--- src/rtl/apu_mixer_pkg.sv ---
// Shared constants and pipeline stage types for the APU mixer.
package apu_mixer_pkg;

  localparam int GAIN_PULSE = 144;
  localparam int GAIN_TRI   = 162;
  localparam int GAIN_NOISE = 94;
  localparam int GAIN_SHIFT = 6;

  localparam int MUTE_PULSE1  = 0;
  localparam int MUTE_PULSE2  = 1;
  localparam int MUTE_TRIANGLE = 2;
  localparam int MUTE_NOISE   = 3;
  localparam int MUTE_DMC     = 4;

  localparam int MODE_PWM = 0;
  localparam int MODE_SD  = 1;

  typedef struct packed {
    logic [3:0] pulse1;
    logic [3:0] pulse2;
    logic [3:0] triangle;
    logic [3:0] noise;
    logic [6:0] dmc;
  } chan_t;

  typedef struct packed {
    logic [4:0] pulse;
    logic [3:0] triangle;
    logic [3:0] noise;
    logic [6:0] dmc;
  } comb_t;

  typedef struct packed {
    logic [6:0] pulse;
    logic [5:0] triangle;
    logic [5:0] noise;
    logic [6:0] dmc;
  } scaled_t;

endpackage

--- src/rtl/apu_mixer_gen3_modulator.sv ---
// Period counter plus PWM / first-order sigma-delta 1-bit modulator.
module apu_mixer_modulator
  import apu_mixer_pkg::*;
#(
  parameter int PWM_BITS = 8,
  parameter int MODE     = MODE_PWM
) (
  input  logic                clk,
  input  logic                rst,
  input  logic [PWM_BITS-1:0] sample,
  output logic                period_tick,
  output logic                audio_out
);
  localparam logic [PWM_BITS-1:0] CNT_MAX = '1;

  logic [PWM_BITS-1:0] counter;
  logic [PWM_BITS-1:0] duty;
  logic [PWM_BITS:0]   acc;
  logic                wrap;

  assign wrap = (counter == CNT_MAX);

  always_ff @(posedge clk) begin
    if (rst) begin
      counter     <= '0;
      duty        <= '0;
      acc         <= '0;
      period_tick <= 1'b0;
      audio_out   <= 1'b0;
    end else begin
      counter     <= counter + 1'b1;
      period_tick <= wrap;
      // duty only moves at the period boundary so a period is never split
      if (wrap) duty <= sample;
      acc <= {1'b0, acc[PWM_BITS-1:0]} + {1'b0, sample};
      if (MODE == MODE_SD) audio_out <= acc[PWM_BITS];
      else                 audio_out <= (duty > counter);
    end
  end

endmodule

--- src/rtl/apu_mixer_mult.sv ---
// Unsigned combinational multiplier shared by the gain and volume paths.
module apu_mixer_mult #(
  parameter int AW = 8,
  parameter int BW = 8
) (
  input  logic [AW-1:0]    a,
  input  logic [BW-1:0]    b,
  output logic [AW+BW-1:0] p
);
  assign p = (AW+BW)'(a) * (AW+BW)'(b);
endmodule

--- src/rtl/apu_mixer_gen3.sv ---
// Five-stage APU channel mixer with mute, master volume and 1-bit modulator.
module apu_mixer_gen3
  import apu_mixer_pkg::*;
#(
  parameter int PWM_BITS = 8,
  parameter int MODE     = MODE_PWM
) (
  input  logic                clk,
  input  logic                rst,
  input  logic [3:0]          from_pulse1,
  input  logic [3:0]          from_pulse2,
  input  logic [3:0]          from_triangle,
  input  logic [3:0]          from_noise,
  input  logic [6:0]          from_dmc,
  input  logic [4:0]          channel_mute,
  input  logic [3:0]          master_volume,
  output logic [PWM_BITS-1:0] sample_out,
  output logic                period_tick,
  output logic                audio_out
);
  chan_t   s1;
  comb_t   s2;
  scaled_t s3;
  logic [7:0] mixed;

  logic [12:0] pulse_prod;
  logic [11:0] tri_prod;
  logic [11:0] noise_prod;
  logic [4:0]  vol_gain;
  logic [12:0] vol_prod;
  logic [7:0]  vol;
  logic [PWM_BITS-1:0] scaled;

  always_ff @(posedge clk) begin
    if (rst) begin
      s1 <= '0;
      s2 <= '0;
      s3 <= '0;
      mixed <= '0;
      sample_out <= '0;
    end else begin
      s1.pulse1   <= channel_mute[MUTE_PULSE1]   ? '0 : from_pulse1;
      s1.pulse2   <= channel_mute[MUTE_PULSE2]   ? '0 : from_pulse2;
      s1.triangle <= channel_mute[MUTE_TRIANGLE] ? '0 : from_triangle;
      s1.noise    <= channel_mute[MUTE_NOISE]    ? '0 : from_noise;
      s1.dmc      <= channel_mute[MUTE_DMC]      ? '0 : from_dmc;

      s2.pulse    <= {1'b0, s1.pulse1} + {1'b0, s1.pulse2};
      s2.triangle <= s1.triangle;
      s2.noise    <= s1.noise;
      s2.dmc      <= s1.dmc;

      s3.pulse    <= 7'(pulse_prod >> GAIN_SHIFT);
      s3.triangle <= 6'(tri_prod   >> GAIN_SHIFT);
      s3.noise    <= 6'(noise_prod >> GAIN_SHIFT);
      s3.dmc      <= s2.dmc;

      // worst case 67+37+22+127 = 253, so 8 bits never overflow
      mixed <= 8'(s3.pulse) + 8'(s3.triangle) + 8'(s3.noise) + 8'(s3.dmc);

      sample_out <= scaled;
    end
  end

  apu_mixer_mult #(.AW(5), .BW(8)) u_mul_pulse (
    .a (s2.pulse), .b (8'(GAIN_PULSE)), .p (pulse_prod)
  );
  apu_mixer_mult #(.AW(4), .BW(8)) u_mul_tri (
    .a (s2.triangle), .b (8'(GAIN_TRI)), .p (tri_prod)
  );
  apu_mixer_mult #(.AW(4), .BW(8)) u_mul_noise (
    .a (s2.noise), .b (8'(GAIN_NOISE)), .p (noise_prod)
  );

  // volume is applied directly at the last stage, hence its 1-cycle latency
  assign vol_gain = {1'b0, master_volume} + 5'd1;
  apu_mixer_mult #(.AW(8), .BW(5)) u_mul_vol (
    .a (mixed), .b (vol_gain), .p (vol_prod)
  );
  assign vol = 8'(vol_prod >> 4);

  generate
    if (PWM_BITS >= 8) begin : g_up
      assign scaled = PWM_BITS'(vol) << (PWM_BITS - 8);
    end else begin : g_dn
      assign scaled = PWM_BITS'(vol >> (8 - PWM_BITS));
    end
  endgenerate

  apu_mixer_modulator #(.PWM_BITS(PWM_BITS), .MODE(MODE)) u_mod (
    .clk         (clk),
    .rst         (rst),
    .sample      (sample_out),
    .period_tick (period_tick),
    .audio_out   (audio_out)
  );

endmodule

--- config.mk ---
export PLATFORM = asap7
export DESIGN_NAME = apu_mixer_gen3
export DESIGN_NICKNAME = d
export VERILOG_FILES = /design/src/rtl/apu_mixer_pkg.sv /design/src/rtl/apu_mixer_gen3_modulator.sv /design/src/rtl/apu_mixer_mult.sv /design/src/rtl/apu_mixer_gen3.sv
export SDC_FILE = /design/constraint.sdc
export NUM_CORES = 1
export LEC_CHECK = 0
export BUFFER_PORTS_ARGS = -buffer_cell BUFx4_ASAP7_75t_R
export CELL_PAD_IN_SITES_DETAIL_PLACEMENT = 1
export CELL_PAD_IN_SITES_GLOBAL_PLACEMENT = 2
export CORE_MARGIN = 1
export CORE_UTILIZATION = 30
export CORNER = TC
export DETAILED_ROUTE_END_ITERATION = 12
export GPL_TIMING_DRIVEN = 0
export PLACE_DENSITY_LB_ADDON = 0.1
export SETUP_SLACK_MARGIN = 40.0
export SLEW_MARGIN = 20
export SYNTH_ARGS = -nofsm -noshare
export SYNTH_HDL_FRONTEND = slang
export SYNTH_SLANG_ARGS = --single-unit
--- constraint.sdc ---
# times in ps, capacitances in fF
create_clock -name clk -period 780 [get_ports clk]
set_input_delay 156 -clock clk [delete_from_list [all_inputs] [get_ports clk]]
set_output_delay 156 -clock clk [all_outputs]
set_load 1 [all_outputs]
== Word level (Yosys, flattened, before mapping) ==
Index checks and enable logic that the tools add are counted.
Operators by class
  add/subtract/negate cells: 6
  $mul: 4
  divide/modulo/power cells: 0
  order comparisons: 1
  equal/unequal tests: 1
  shifts and indexed selects: 0
  mux-type cells: 0
  bitwise logic cells: 0
  reductions and logical operators: 5
Operators with widths (number)
  multiplier 8 x 5 -> 12 bit: 1
  multiplier 4 x 7 -> 11 bit (second input constant): 1
  multiplier 4 x 6 -> 10 bit (second input constant): 1
  OR reduction 2 bit: 5
  multiplier 5 x 4 -> 9 bit (second input constant): 1
  adder 7 x 6 -> 8 bit: 1
  adder 8 x 1 -> 8 bit (second input constant): 1
  adder 8 x 6 -> 8 bit: 1
  adder 8 x 7 -> 8 bit: 1
  equality test 8 bit (second input constant): 1
  > comparator 8 bit: 1
  adder 4 x 1 -> 5 bit (second input constant): 1
  adder 4 x 4 -> 5 bit: 1
Word-level totals
  register bits after elaboration: 103
  latch bits: 0
  bits in writable memories: 0
  bits in read-only memories: 0
  input port bits: 34
  word-level logic and storage cells: 36
  memories kept: 0

== Logic depth before layout (Yosys ltp) ==
Gate-level depths: netlist of run 1.
  depth after elaboration: 3
  depth in mapped cells: 20
  gate-level depth less buffers: 18

== Modules after synthesis ==
From an unflattened synthesis of run 1, not the netlist that was laid out.
Unflattened totals
  cells, all modules: 994
  area, all modules: 125.198 um2
Modules (own cells, without submodules)
  apu_mixer_gen3: times used 1, cells an instance 312, area each 44.834 um2
  apu_mixer_mult (u_mul_noise ...): times used 2, cells an instance 135, area each 15.659 um2
  apu_mixer_mult (u_mul_pulse): times used 1, cells an instance 164, area each 18.400 um2
  apu_mixer_mult (u_mul_vol): times used 1, cells an instance 166, area each 18.385 um2
  apu_mixer_modulator: times used 1, cells an instance 82, area each 12.262 um2

== Worst setup path before layout of run 1 ==
No wires, ideal clock.
  kind: input to register
  from: in master_volume[0]
  to: reg sample_out[6]
  library setup time: 20.9 ps
  arrival time: 707.3 ps
  data required time: 759.1 ps
  setup slack: 51.8 ps
  cell stages on the path: 20
  buffers on the path: 2
  cells stage by stage: BUFx6f > AND2x4 > XNOR2x1 > BUFx2 > OR3x1 > NOR2x1 > NOR2x1 > FAx1 > INVx1 > FAx1 > INVx1 > FAx1 > INVx1 > FAx1 > MAJx2 > MAJx2 > MAJx2 > AO21x1 > AO221x1 > OAI21x1
On the way
  word-level cells in the longest chain between the ends: 2
RTL lines
  start: declaration: line apu_mixer_gen3.sv:16  | input logic [3:0] master_volume,
  adder 4 x 1 -> 5 bit: line apu_mixer_gen3.sv:76  | assign vol_gain = {1'b0, master_volume} + 5'd1;
  multiplier 8 x 5 -> 12 bit: line apu_mixer_mult.sv:10  | assign p = (AW+BW)'(a) * (AW+BW)'(b);
  end signal: assignment: line apu_mixer_gen3.sv:61  | sample_out <= scaled;
  end: declaration: line apu_mixer_gen3.sv:17  | output logic [PWM_BITS-1:0] sample_out,
No other way between the ends.
A chain may end at the register's enable or synchronous reset.

== Final worst setup path of run 1 ==
Ends and elaborated chain as after synthesis.

==> impl_metrics.toml, run 1 <==
[critical_path]
cp-start-kind = "primary input"
path_delay_family = "adder cells"
worst-path-max-fanout = 10
path_class = "in2reg"
startpoint = "master_volume[0]"
crit-reg2reg-launch = "mixed[2]"
arrival_ps = 763
reg2reg_depth = 16
slowest_stage = "FAx1"
critPathRequiredTime_ps = 831
cp_cell_sequence = "BUFx4 -> BUFx6f -> AND2x4 -> XNOR2x1 -> BUFx3 -> OR3x1 -> NOR2x1 -> NOR2x1 -> FAx1 -> INVx1 -> FAx1 -> INVx1 -> FAx1 -> INVx1 -> FAx1 -> MAJx2 -> MAJx2 -> MAJx2 -> AO21x1 -> AO221x1 -> OAI21x1"
r2r_slack_ps = 214
regToRegEndpoint = "sample_out[6]"
critical_path_buf_inv_count = 6
endpoint_kind = "register"
cpPeakStageDelay_ps = 51
path_common_cell = "FAx1"

[timing]
timing.hold.ws_ps = 44.3
maxSlewViolCount = 0
final.period_utilization = 0.913
finalClockSkew_ps = 5.92
rsz0062_at_grt = "false"
worst_pin_slew_ps = 105
slew_headroom = 0.672
final-hold-violation-count = 0
timing.final.crit_period_ps = 712
setup_viol = 0
setup-tns-final_ps = 0
fmax_mhz = 1400

[run_status]
status = "finished clean"

[synth]
syn-num-nets = 578
synth.distinct_cells = 37
synth-seq-cells = 102
yosysWarningCount = 1
postSynthAreaPerCell_um2 = 0.138
syn-cell-area_um2 = 70.6
netlist_instances = 512
yosysSeqAreaShare = 0.421

[clock_network]
htreeDepth = 3
path_clk_slew_ps = 32
cts.sinks = 102
clock_latency_ps = 68
cts_root_buf = "BUFx4"
cts_hold_buf = 0
cts_tree = "built"
numCtsBuffers = 9
clock_path_buffers = 2

[global_routing]
grt_pass1_wl_um = 1940
grt_overflow = 0
first_global_vias = 4122
grtUsageTotal = 0.0504
grt_max_degree = 19

[route]
dr_wl_m3_um = 614
drt_pre_antenna_iters = 3
avgViaCountPerCell = 5.59
drc = 0
drtAntennaViolNets = 0
wl_per_cell_um = 1.67
vias = 3818
drtIter0Drc = 71
wl_m2_um = 451
wl_m4_um = 47
wirelength_um = 1140

[floorplan]
ioPinCount = 44
die_h_um = 17.3
die_w_um = 17.3
die_area_um2 = 301
coreArea_um2 = 231
initial_core_util = 0.306
num_rows = 56

[place]
io_buffers = 42
gp_congestion = 0.534
dp_hpwl_um = 929

[hold_path]
hold_path_class = "reg2reg"
min_to = "s3[2]"
hold_start = "s2[2]"
holdPathStages = 1

[layout]
num_antenna_cells = 0
final_util = 0.350
synthToLayoutAreaGrowth_pct = 14.6
num-fill-cells = 1309
layout-drive-gt1-share = 0.331
nNetsFinal = 632

[pwr]
vdd_drop_max_mv = 1.27
power_mw = 0.297
power.leakage_nw = 72.3
p_per_area_nw_per_um2 = 3660

[job]
drv_cap = 0
==> power breakdown <==
| group | leakage [nW] | switching, mW | internal [mW] |
|---|---|---|---|
| sequential | 22.6 | 0.00326 | 0.159 |
| combinational | 47.1 | 0.0185 | 0.0175 |
| clock | 2.65 | 0.0563 | 0.0415 |
==> state kept, by name (all words and copies together) (netlist names) <==
| signal | flops |
|---|---|
| mixed | 8 |
| s1 | 23 |
| s2 | 20 |
| s3 | 25 |
| sample_out | 8 |
| u_mod.audio_out | 1 |
| u_mod.counter | 8 |
| u_mod.duty | 8 |
| u_mod.period_tick | 1 |
==> per-stage QoR <==
| stage | std cells | instance area, µm² | setup WS (ps) |
|---|---|---|---|
| final | 683 | 80.9 | 67.9 |
| after global routing | 683 | 80.9 | 45.4 |
| after CTS | 682 | 80.8 | 52.7 |
| after detailed placement | 666 | 78.2 | -18.5 |
| after global placement | 666 | 78.2 | -17.0 |
| after floorplan | 512 | 70.6 | 51.8 |
==> worst reg2reg max path: stages (launching register included) <==
cell	delay, ps
DFFHQNx1	76
OR3x1	45
NOR2x1	23
NOR2x1	23
FAx1	39
INVx1	19
FAx1	51
INVx1	20
FAx1	31
INVx1	23
FAx1	31
MAJx2	39
MAJx2	33
MAJx2	30
AO21x1	26
AO221x1	34
OAI21x1	9
==> worst max-delay path by stage <==
stage | endpoint | slack (ps) | depth (start not counted)
2_1_floorplan | sample_out[6] | 52 | 20
3_3_place_gp | sample_out[6] | -17 | 21
3_5_place_dp | sample_out[6] | -19 | 21
4_1_cts | sample_out[6] | 53 | 21
5_1_grt | sample_out[6] | 45 | 21
6_report | sample_out[6] | 68 | 21
==> layout make-up <==
| class | instances | area (µm²) | share of cell area |
|---|---|---|---|
| multi-input cells | 300 | 35.3 | 0.436 |
| plain buffers | 21 | 1.75 | 0.0216 |
| well taps | 112 | 3.27 | 0.0404 |
| inverters | 89 | 3.89 | 0.0481 |
| clock inverters | 4 | 1.09 | 0.0135 |
| flip-flops and latches | 102 | 29.7 | 0.368 |
| repair buffers | 43 | 4.37 | 0.0541 |
| clock buffers | 12 | 1.55 | 0.0191 |
==> layout by cell type, fill, tap and decap left out, types with 2 or more instances in the layout <==
cell,instances
OA21x2,4
OA211x2,4
BUFx4f,2
AND3x1,12
XNOR2x2,12
OR4x1,2
AOI21x1,5
AO22x1,2
XNOR2x1,2
DFFHQNx1,102
OAI22x1,9
BUFx3,3
OAI21x1,13
AO32x1,2
BUFx2,17
MAJx2,10
NOR2x1,70
OA222x2,7
OR3x1,15
AO21x1,9
AND2x2,43
OR2x2,9
BUFx6f,2
NAND2x1,11
XOR2x2,12
INVx1,89
OA22x2,3
BUFx4,51
NAND3x1,4
FAx1,32
==> metal layers <==
metal | part of all wire | vias to the layer above | track usage
M7 | 0 | - | 0
M5 | 0.023 | 0 | 0.0134
M3 | 0.54 | 87 | 0.111
M1 | - | 1633 | -
M6 | 0 | 0 | 0
M2 | 0.40 | 2080 | 0.102
M4 | 0.041 | 18 | 0.0179
==> Yosys cell counts (all sizes together) <==
library cell	count	share of area
AND4	1	0.0014
NAND2	11	0.014
OR2	9	0.011
AO31	1	0.0033
MAJ	10	0.019
AO32	2	0.0033
OR3	15	0.019
OA21	4	0.0058
AOI21	5	0.0083
FA	32	0.092
OAI22	9	0.019
OA222	7	0.017
OA33	1	0.0021
OA22	3	0.0062
BUF	21	0.025
AO221	1	0.0021
AND2	44	0.055
AO22	2	0.0037
OA211	4	0.0066
OR4	3	0.0045
NAND3	4	0.0091
AO21	9	0.011
AOI22	1	0.0021
DFFHQN	102	0.42
XNOR2	14	0.032
NOR2	70	0.087
INV	89	0.055
AND3	13	0.016
XOR2	12	0.027
OAI21	13	0.021
==> what timing repair did <==
item                       4_1_cts  5_1_grt
setup endpoints to repair        0        1
gates resized for setup          0        1
setup buffers                    0        1
==> cell families (layout without fill, tap and decap cells) <==
logic type,Yosys count,in the layout,share of synthesized area
xor+xnor,26,26,0.0595
compound gates,62,62,0.112
buf+inv,110,169,0.0797
simple gates,170,170,0.217
flops,102,102,0.421
fa+ha+maj,42,42,0.111
(Power assumes the default switching activity.)
==> run 2: changes to the inputs <==
CELL_PAD_IN_SITES_DETAIL_PLACEMENT = default   (was 1)
CELL_PAD_IN_SITES_GLOBAL_PLACEMENT = default   (was 2)
CORE_MARGIN = 1.5   (was 1)
CORE_UTILIZATION = 34   (was 30)
PLACE_DENSITY_LB_ADDON = default   (was 0.1)
==> impl_metrics.toml, run 2 (synthesis gave the netlist of run 1 again) <==
[clock_network]
cts_root_buf = "BUFx4"
clock_latency_ps = 69
cts_tree = "built"
cts_setup_buffers = 0
cts_resized = 0
clock_path_buffers = 2
path_clk_slew_ps = 34
cts_hold_buf = 0
cts.sinks = 102
numCtsBuffers = 9
htreeDepth = 3

[pwr]
p_per_area_nw_per_um2 = 3740
vdd_drop_max_mv = 1.55
power.leakage_nw = 72.5

[critical_path]
critical_path_buf_inv_count = 6
slowest_stage = "FAx1"
worst-path-max-fanout = 10
crit_end = "sample_out[6]"
path_delay_family = "adder cells"
startpoint = "master_volume[0]"
reg2reg_depth = 16
critPathRequiredTime_ps = 832
regToRegEndpoint = "sample_out[6]"
cp_cell_sequence = "BUFx4 -> BUFx6f -> AND2x4 -> XNOR2x1 -> BUFx3 -> OR3x1 -> NOR2x1 -> NOR2x1 -> FAx1 -> INVx1 -> FAx1 -> INVx1 -> FAx1 -> INVx1 -> FAx1 -> MAJx2 -> MAJx2 -> MAJx2 -> AO21x1 -> AO221x1 -> OAI21x1"
cp-start-kind = "primary input"
arrival_ps = 764
r2r_slack_ps = 212
path_class = "in2reg"
crit-reg2reg-launch = "mixed[2]"
cpPeakStageDelay_ps = 57
path_depth = 21
endpoint_kind = "register"
path_common_cell = "FAx1"

[layout]
regArea_um2 = 29.7
num_antenna_cells = 0
reg_top3 = "s3: 25 flops, s1: 23 flops, s2: 20 flops"
instances_no_fill = 674
largest_register_ffs = 25
num-fill-cells = 948
layout_commonest_cell = "DFFHQNx1"
multi_input_area_um2 = 35.3
nNetsFinal = 631
synthToLayoutAreaGrowth_pct = 14.3
layout-drive-gt1-share = 0.330
layout_common_cells = "DFFHQNx1 (102), INVx1 (89), NOR2x1 (70)"
top_register = "s3"

[timing]
finalClockSkew_ps = 6.76
fmax_mhz = 1400
final.period_utilization = 0.913
setup_viol = 0
worst_pin_slew_ps = 105
final-hold-violation-count = 0
rsz0062_at_grt = "false"
setup-tns-final_ps = 0
timing.hold.ws_ps = 43.7
maxSlewViolCount = 0
slew_headroom = 0.672
timing.final.crit_period_ps = 712

[route]
drtAntennaViolNets = 0
drtIter0Drc = 89
drt_pre_antenna_iters = 4
wl_per_cell_um = 1.51
avgViaCountPerCell = 5.70
wirelength_um = 1020
drc = 0
vias = 3845

[hold_path]
hold_path_class = "reg2reg"

[global_routing]
grt_max_degree = 22
grt_pass1_wl_um = 1760
grtUsageTotal = 0.0438
grt_overflow = 0
first_global_vias = 3838

[job]
drv_cap = 0

[floorplan]
num_rows = 52
ioPinCount = 44
die_w_um = 17.4
coreArea_um2 = 202
die_h_um = 17.4
die_area_um2 = 303
initial_core_util = 0.350

[place]
dp_hpwl_um = 830
gp_congestion = 0.529
io_buffers = 42
place_inst = 658

[run_status]
status = "finished clean"
run 2: worst min path at each step:
stage	to	startpoint	cells after the start	slack, ps
6_report	s3[0]	s2[0]	1	44
5_1_grt	s3[0]	s2[0]	1	46
2_1_floorplan	s2[0]	s1[0]	1	49
4_1_cts	s3[2]	s2[2]	1	45
3_3_place_gp	s3[6]	s2[6]	1	49
3_5_place_dp	s3[2]	s2[2]	1	49
run 2: area by class of cell:
cell class / count / share of cell area
Multi-Input combinational cell: 300 / 0.437
Sequential cell: 102 / 0.368
Timing Repair Buffer: 42 / 0.0531
Inverter: 89 / 0.0482
Tap cell: 104 / 0.0376
Buffer: 21 / 0.0217
Clock inverter: 6 / 0.0179
Clock buffer: 10 / 0.0168
run 2: metrics by stage:
stage / setup WS, ps / utilization / instance area, µm² / power, mW
after floorplan: 51.8 / - / 70.6 / 0.197
after global placement: -5.24 / 0.386 / 77.9 / 0.205
after detailed placement: -12.8 / 0.386 / 77.9 / 0.206
after CTS: 60.7 / 0.400 / 80.7 / 0.304
after global routing: 45.0 / 0.400 / 80.8 / 0.310
final: 68.0 / 0.400 / 80.8 / 0.302
run 2: power by group:
group          total [mW]  internal, mW  switching [mW]
clock network       0.104        0.0415          0.0621
registers           0.163         0.159         0.00323
logic              0.0357        0.0174          0.0182
run 2: metal layers:
layer  track usage  vias up  wire length (µm)
M1               -     1630                 -
M2          0.0943     2080               404
M3          0.0887      119               518
M4          0.0209       16                78
M5         0.00890        0                16
M6               0        0                 0
M7               0        -                 0
==> run 3: changes to the inputs <==
GPL_TIMING_DRIVEN = 1   (was 0)
==> impl_metrics.toml, run 3 (synthesis gave the netlist of run 1 again) <==
[layout]
num_antenna_cells = 0
synthToLayoutAreaGrowth_pct = 12.4
nNetsFinal = 614
layout-drive-gt1-share = 0.309
final_util = 0.394
layout_common_cells = "DFFHQNx1 (102), INVx1 (89), NOR2x1 (70)"
reg_top3 = "s3: 25 flops, s1: 23 flops, s2: 20 flops"
top_register = "s3"
largest_register_ffs = 25
layout_commonest_cell = "DFFHQNx1"

[global_routing]
first_global_vias = 3862
grt_overflow = 0
grt_max_degree = 49
grtUsageTotal = 0.0413
grt_pass1_wl_um = 1680

[timing]
final.period_utilization = 0.858
setup-tns-final_ps = 0
finalClockSkew_ps = 5.77
final-hold-violation-count = 0
worst_pin_slew_ps = 171
maxSlewViolCount = 0
setup_viol = 0
slew_headroom = 0.465
timing.final.crit_period_ps = 669
rsz0062_at_grt = "false"
fmax_mhz = 1490

[run_status]
status = "finished clean"

[floorplan]
die_w_um = 17.4
initial_core_util = 0.350
ioPinCount = 44
coreArea_um2 = 202
die_h_um = 17.4
num_rows = 52
die_area_um2 = 303

[clock_network]
cts_hold_buf = 0
cts.sinks = 102
clock_latency_ps = 69
cts_setup_buffers = 0
cts_resized = 0
cts_tree = "built"
path_clk_slew_ps = 34
htreeDepth = 3
cts_root_buf = "BUFx4"
numCtsBuffers = 9
clock_path_buffers = 2

[place]
dp_hpwl_um = 767
io_buffers = 43
gp_congestion = 0.550

[hold_path]
hold_path_class = "reg2reg"
holdPathStages = 1

[pwr]
p_per_area_nw_per_um2 = 3630
internal_power_mw = 0.205
power.leakage_nw = 70.0
power_frac_comb = 0.115
p_sw_mw = 0.0832
clockPowerShare = 0.318
power_frac_seq = 0.567
switching_share = 0.288
vdd_drop_max_mv = 1.19

[critical_path]
path_delay_family = "adder cells"
slowest_stage = "FAx1"
path_common_cell = "FAx1"
cp-start-kind = "primary input"
worst-path-max-fanout = 11
path_class = "in2reg"
reg2reg_depth = 16
path_depth = 19
cpPeakStageDelay_ps = 55
critical_path_buf_inv_count = 4
critPathRequiredTime_ps = 834
cp_cell_sequence = "BUFx4 -> AND2x4 -> XNOR2x1 -> OR3x1 -> NOR2x1 -> NOR2x1 -> FAx1 -> INVx1 -> FAx1 -> INVx1 -> FAx1 -> INVx1 -> FAx1 -> MAJx2 -> MAJx2 -> MAJx2 -> AO21x1 -> AO221x1 -> OAI21x1"
arrival_ps = 723
endpoint_kind = "register"

[job]
drv_cap = 0

[route]
wirelength_um = 959
wl_per_cell_um = 1.46
wl_m4_um = 82
dr_wl_m3_um = 490
avgViaCountPerCell = 5.84
drt_pre_antenna_iters = 4
wl_m2_um = 368
drtAntennaViolNets = 0
maxUsedRoutingLayer = "M5"
drc = 0
drtIter0Drc = 106
vias = 3840
## run 3: stage by stage
step	total power, mW	hold slack (ps)	setup WS [ps]	area, µm²	std cells
after floorplan	0.197	48.9	51.8	70.6	512
after global placement	0.203	49.3	49.7	76.4	639
after detailed placement	0.204	49.3	38.5	76.4	639
after CTS	0.291	44.9	112	79.1	655
after global routing	0.297	46.2	92.1	79.4	657
final	0.289	43.8	111	79.4	657
## run 3: per-layer routing
layer | track usage | vias up
M3 | 0.0839 | 151
M4 | 0.0200 | 18
M1 | - | 1595
M5 | 0.0110 | 0
M6 | 0 | 0
M7 | 0 | -
M2 | 0.0861 | 2076
## run 3: final timing paths
path / start / slack, ps / endpoint
worst max-delay path: master_volume[0] / 111 / sample_out[6]
worst min-delay path: s2[5] / 44 / s3[5]
worst max register to register: mixed[2] / 208 / sample_out[6]
worst min register to register: s2[5] / 44 / s3[5]
## run 3: power groups by stage
stage | registers [mW] | logic, mW | clock network [mW]
2_1_floorplan | 0.169 | 0.0276 | 0
3_3_place_gp | 0.171 | 0.0327 | 0
3_5_place_dp | 0.171 | 0.0330 | 0
4_1_cts | 0.164 | 0.0331 | 0.0942
5_1_grt | 0.164 | 0.0351 | 0.0981
6_report | 0.164 | 0.0332 | 0.0917
## run 3: layout make-up
| class | count | area (µm²) |
|---|---|---|
| clock buffers | 9 | 0.919 |
| fillers | 924 | 122 |
| inverters | 89 | 3.89 |
| multi-input cells | 300 | 35.3 |
| well taps | 104 | 3.03 |
| clock inverters | 7 | 1.81 |
| repair buffers | 46 | 4.77 |
| flip-flops and latches | 102 | 29.7 |
## run 3: worst reg2reg max path, stage by stage (launching register included)
cell      delay (ps)
DFFHQNx1          75
OR3x1             45
NOR2x1            24
NOR2x1            25
FAx1              40
INVx1             20
FAx1              56
INVx1             20
FAx1              29
INVx1             22
FAx1              31
MAJx2             40
MAJx2             33
MAJx2             30
AO21x1            26
AO221x1           35
OAI21x1           10
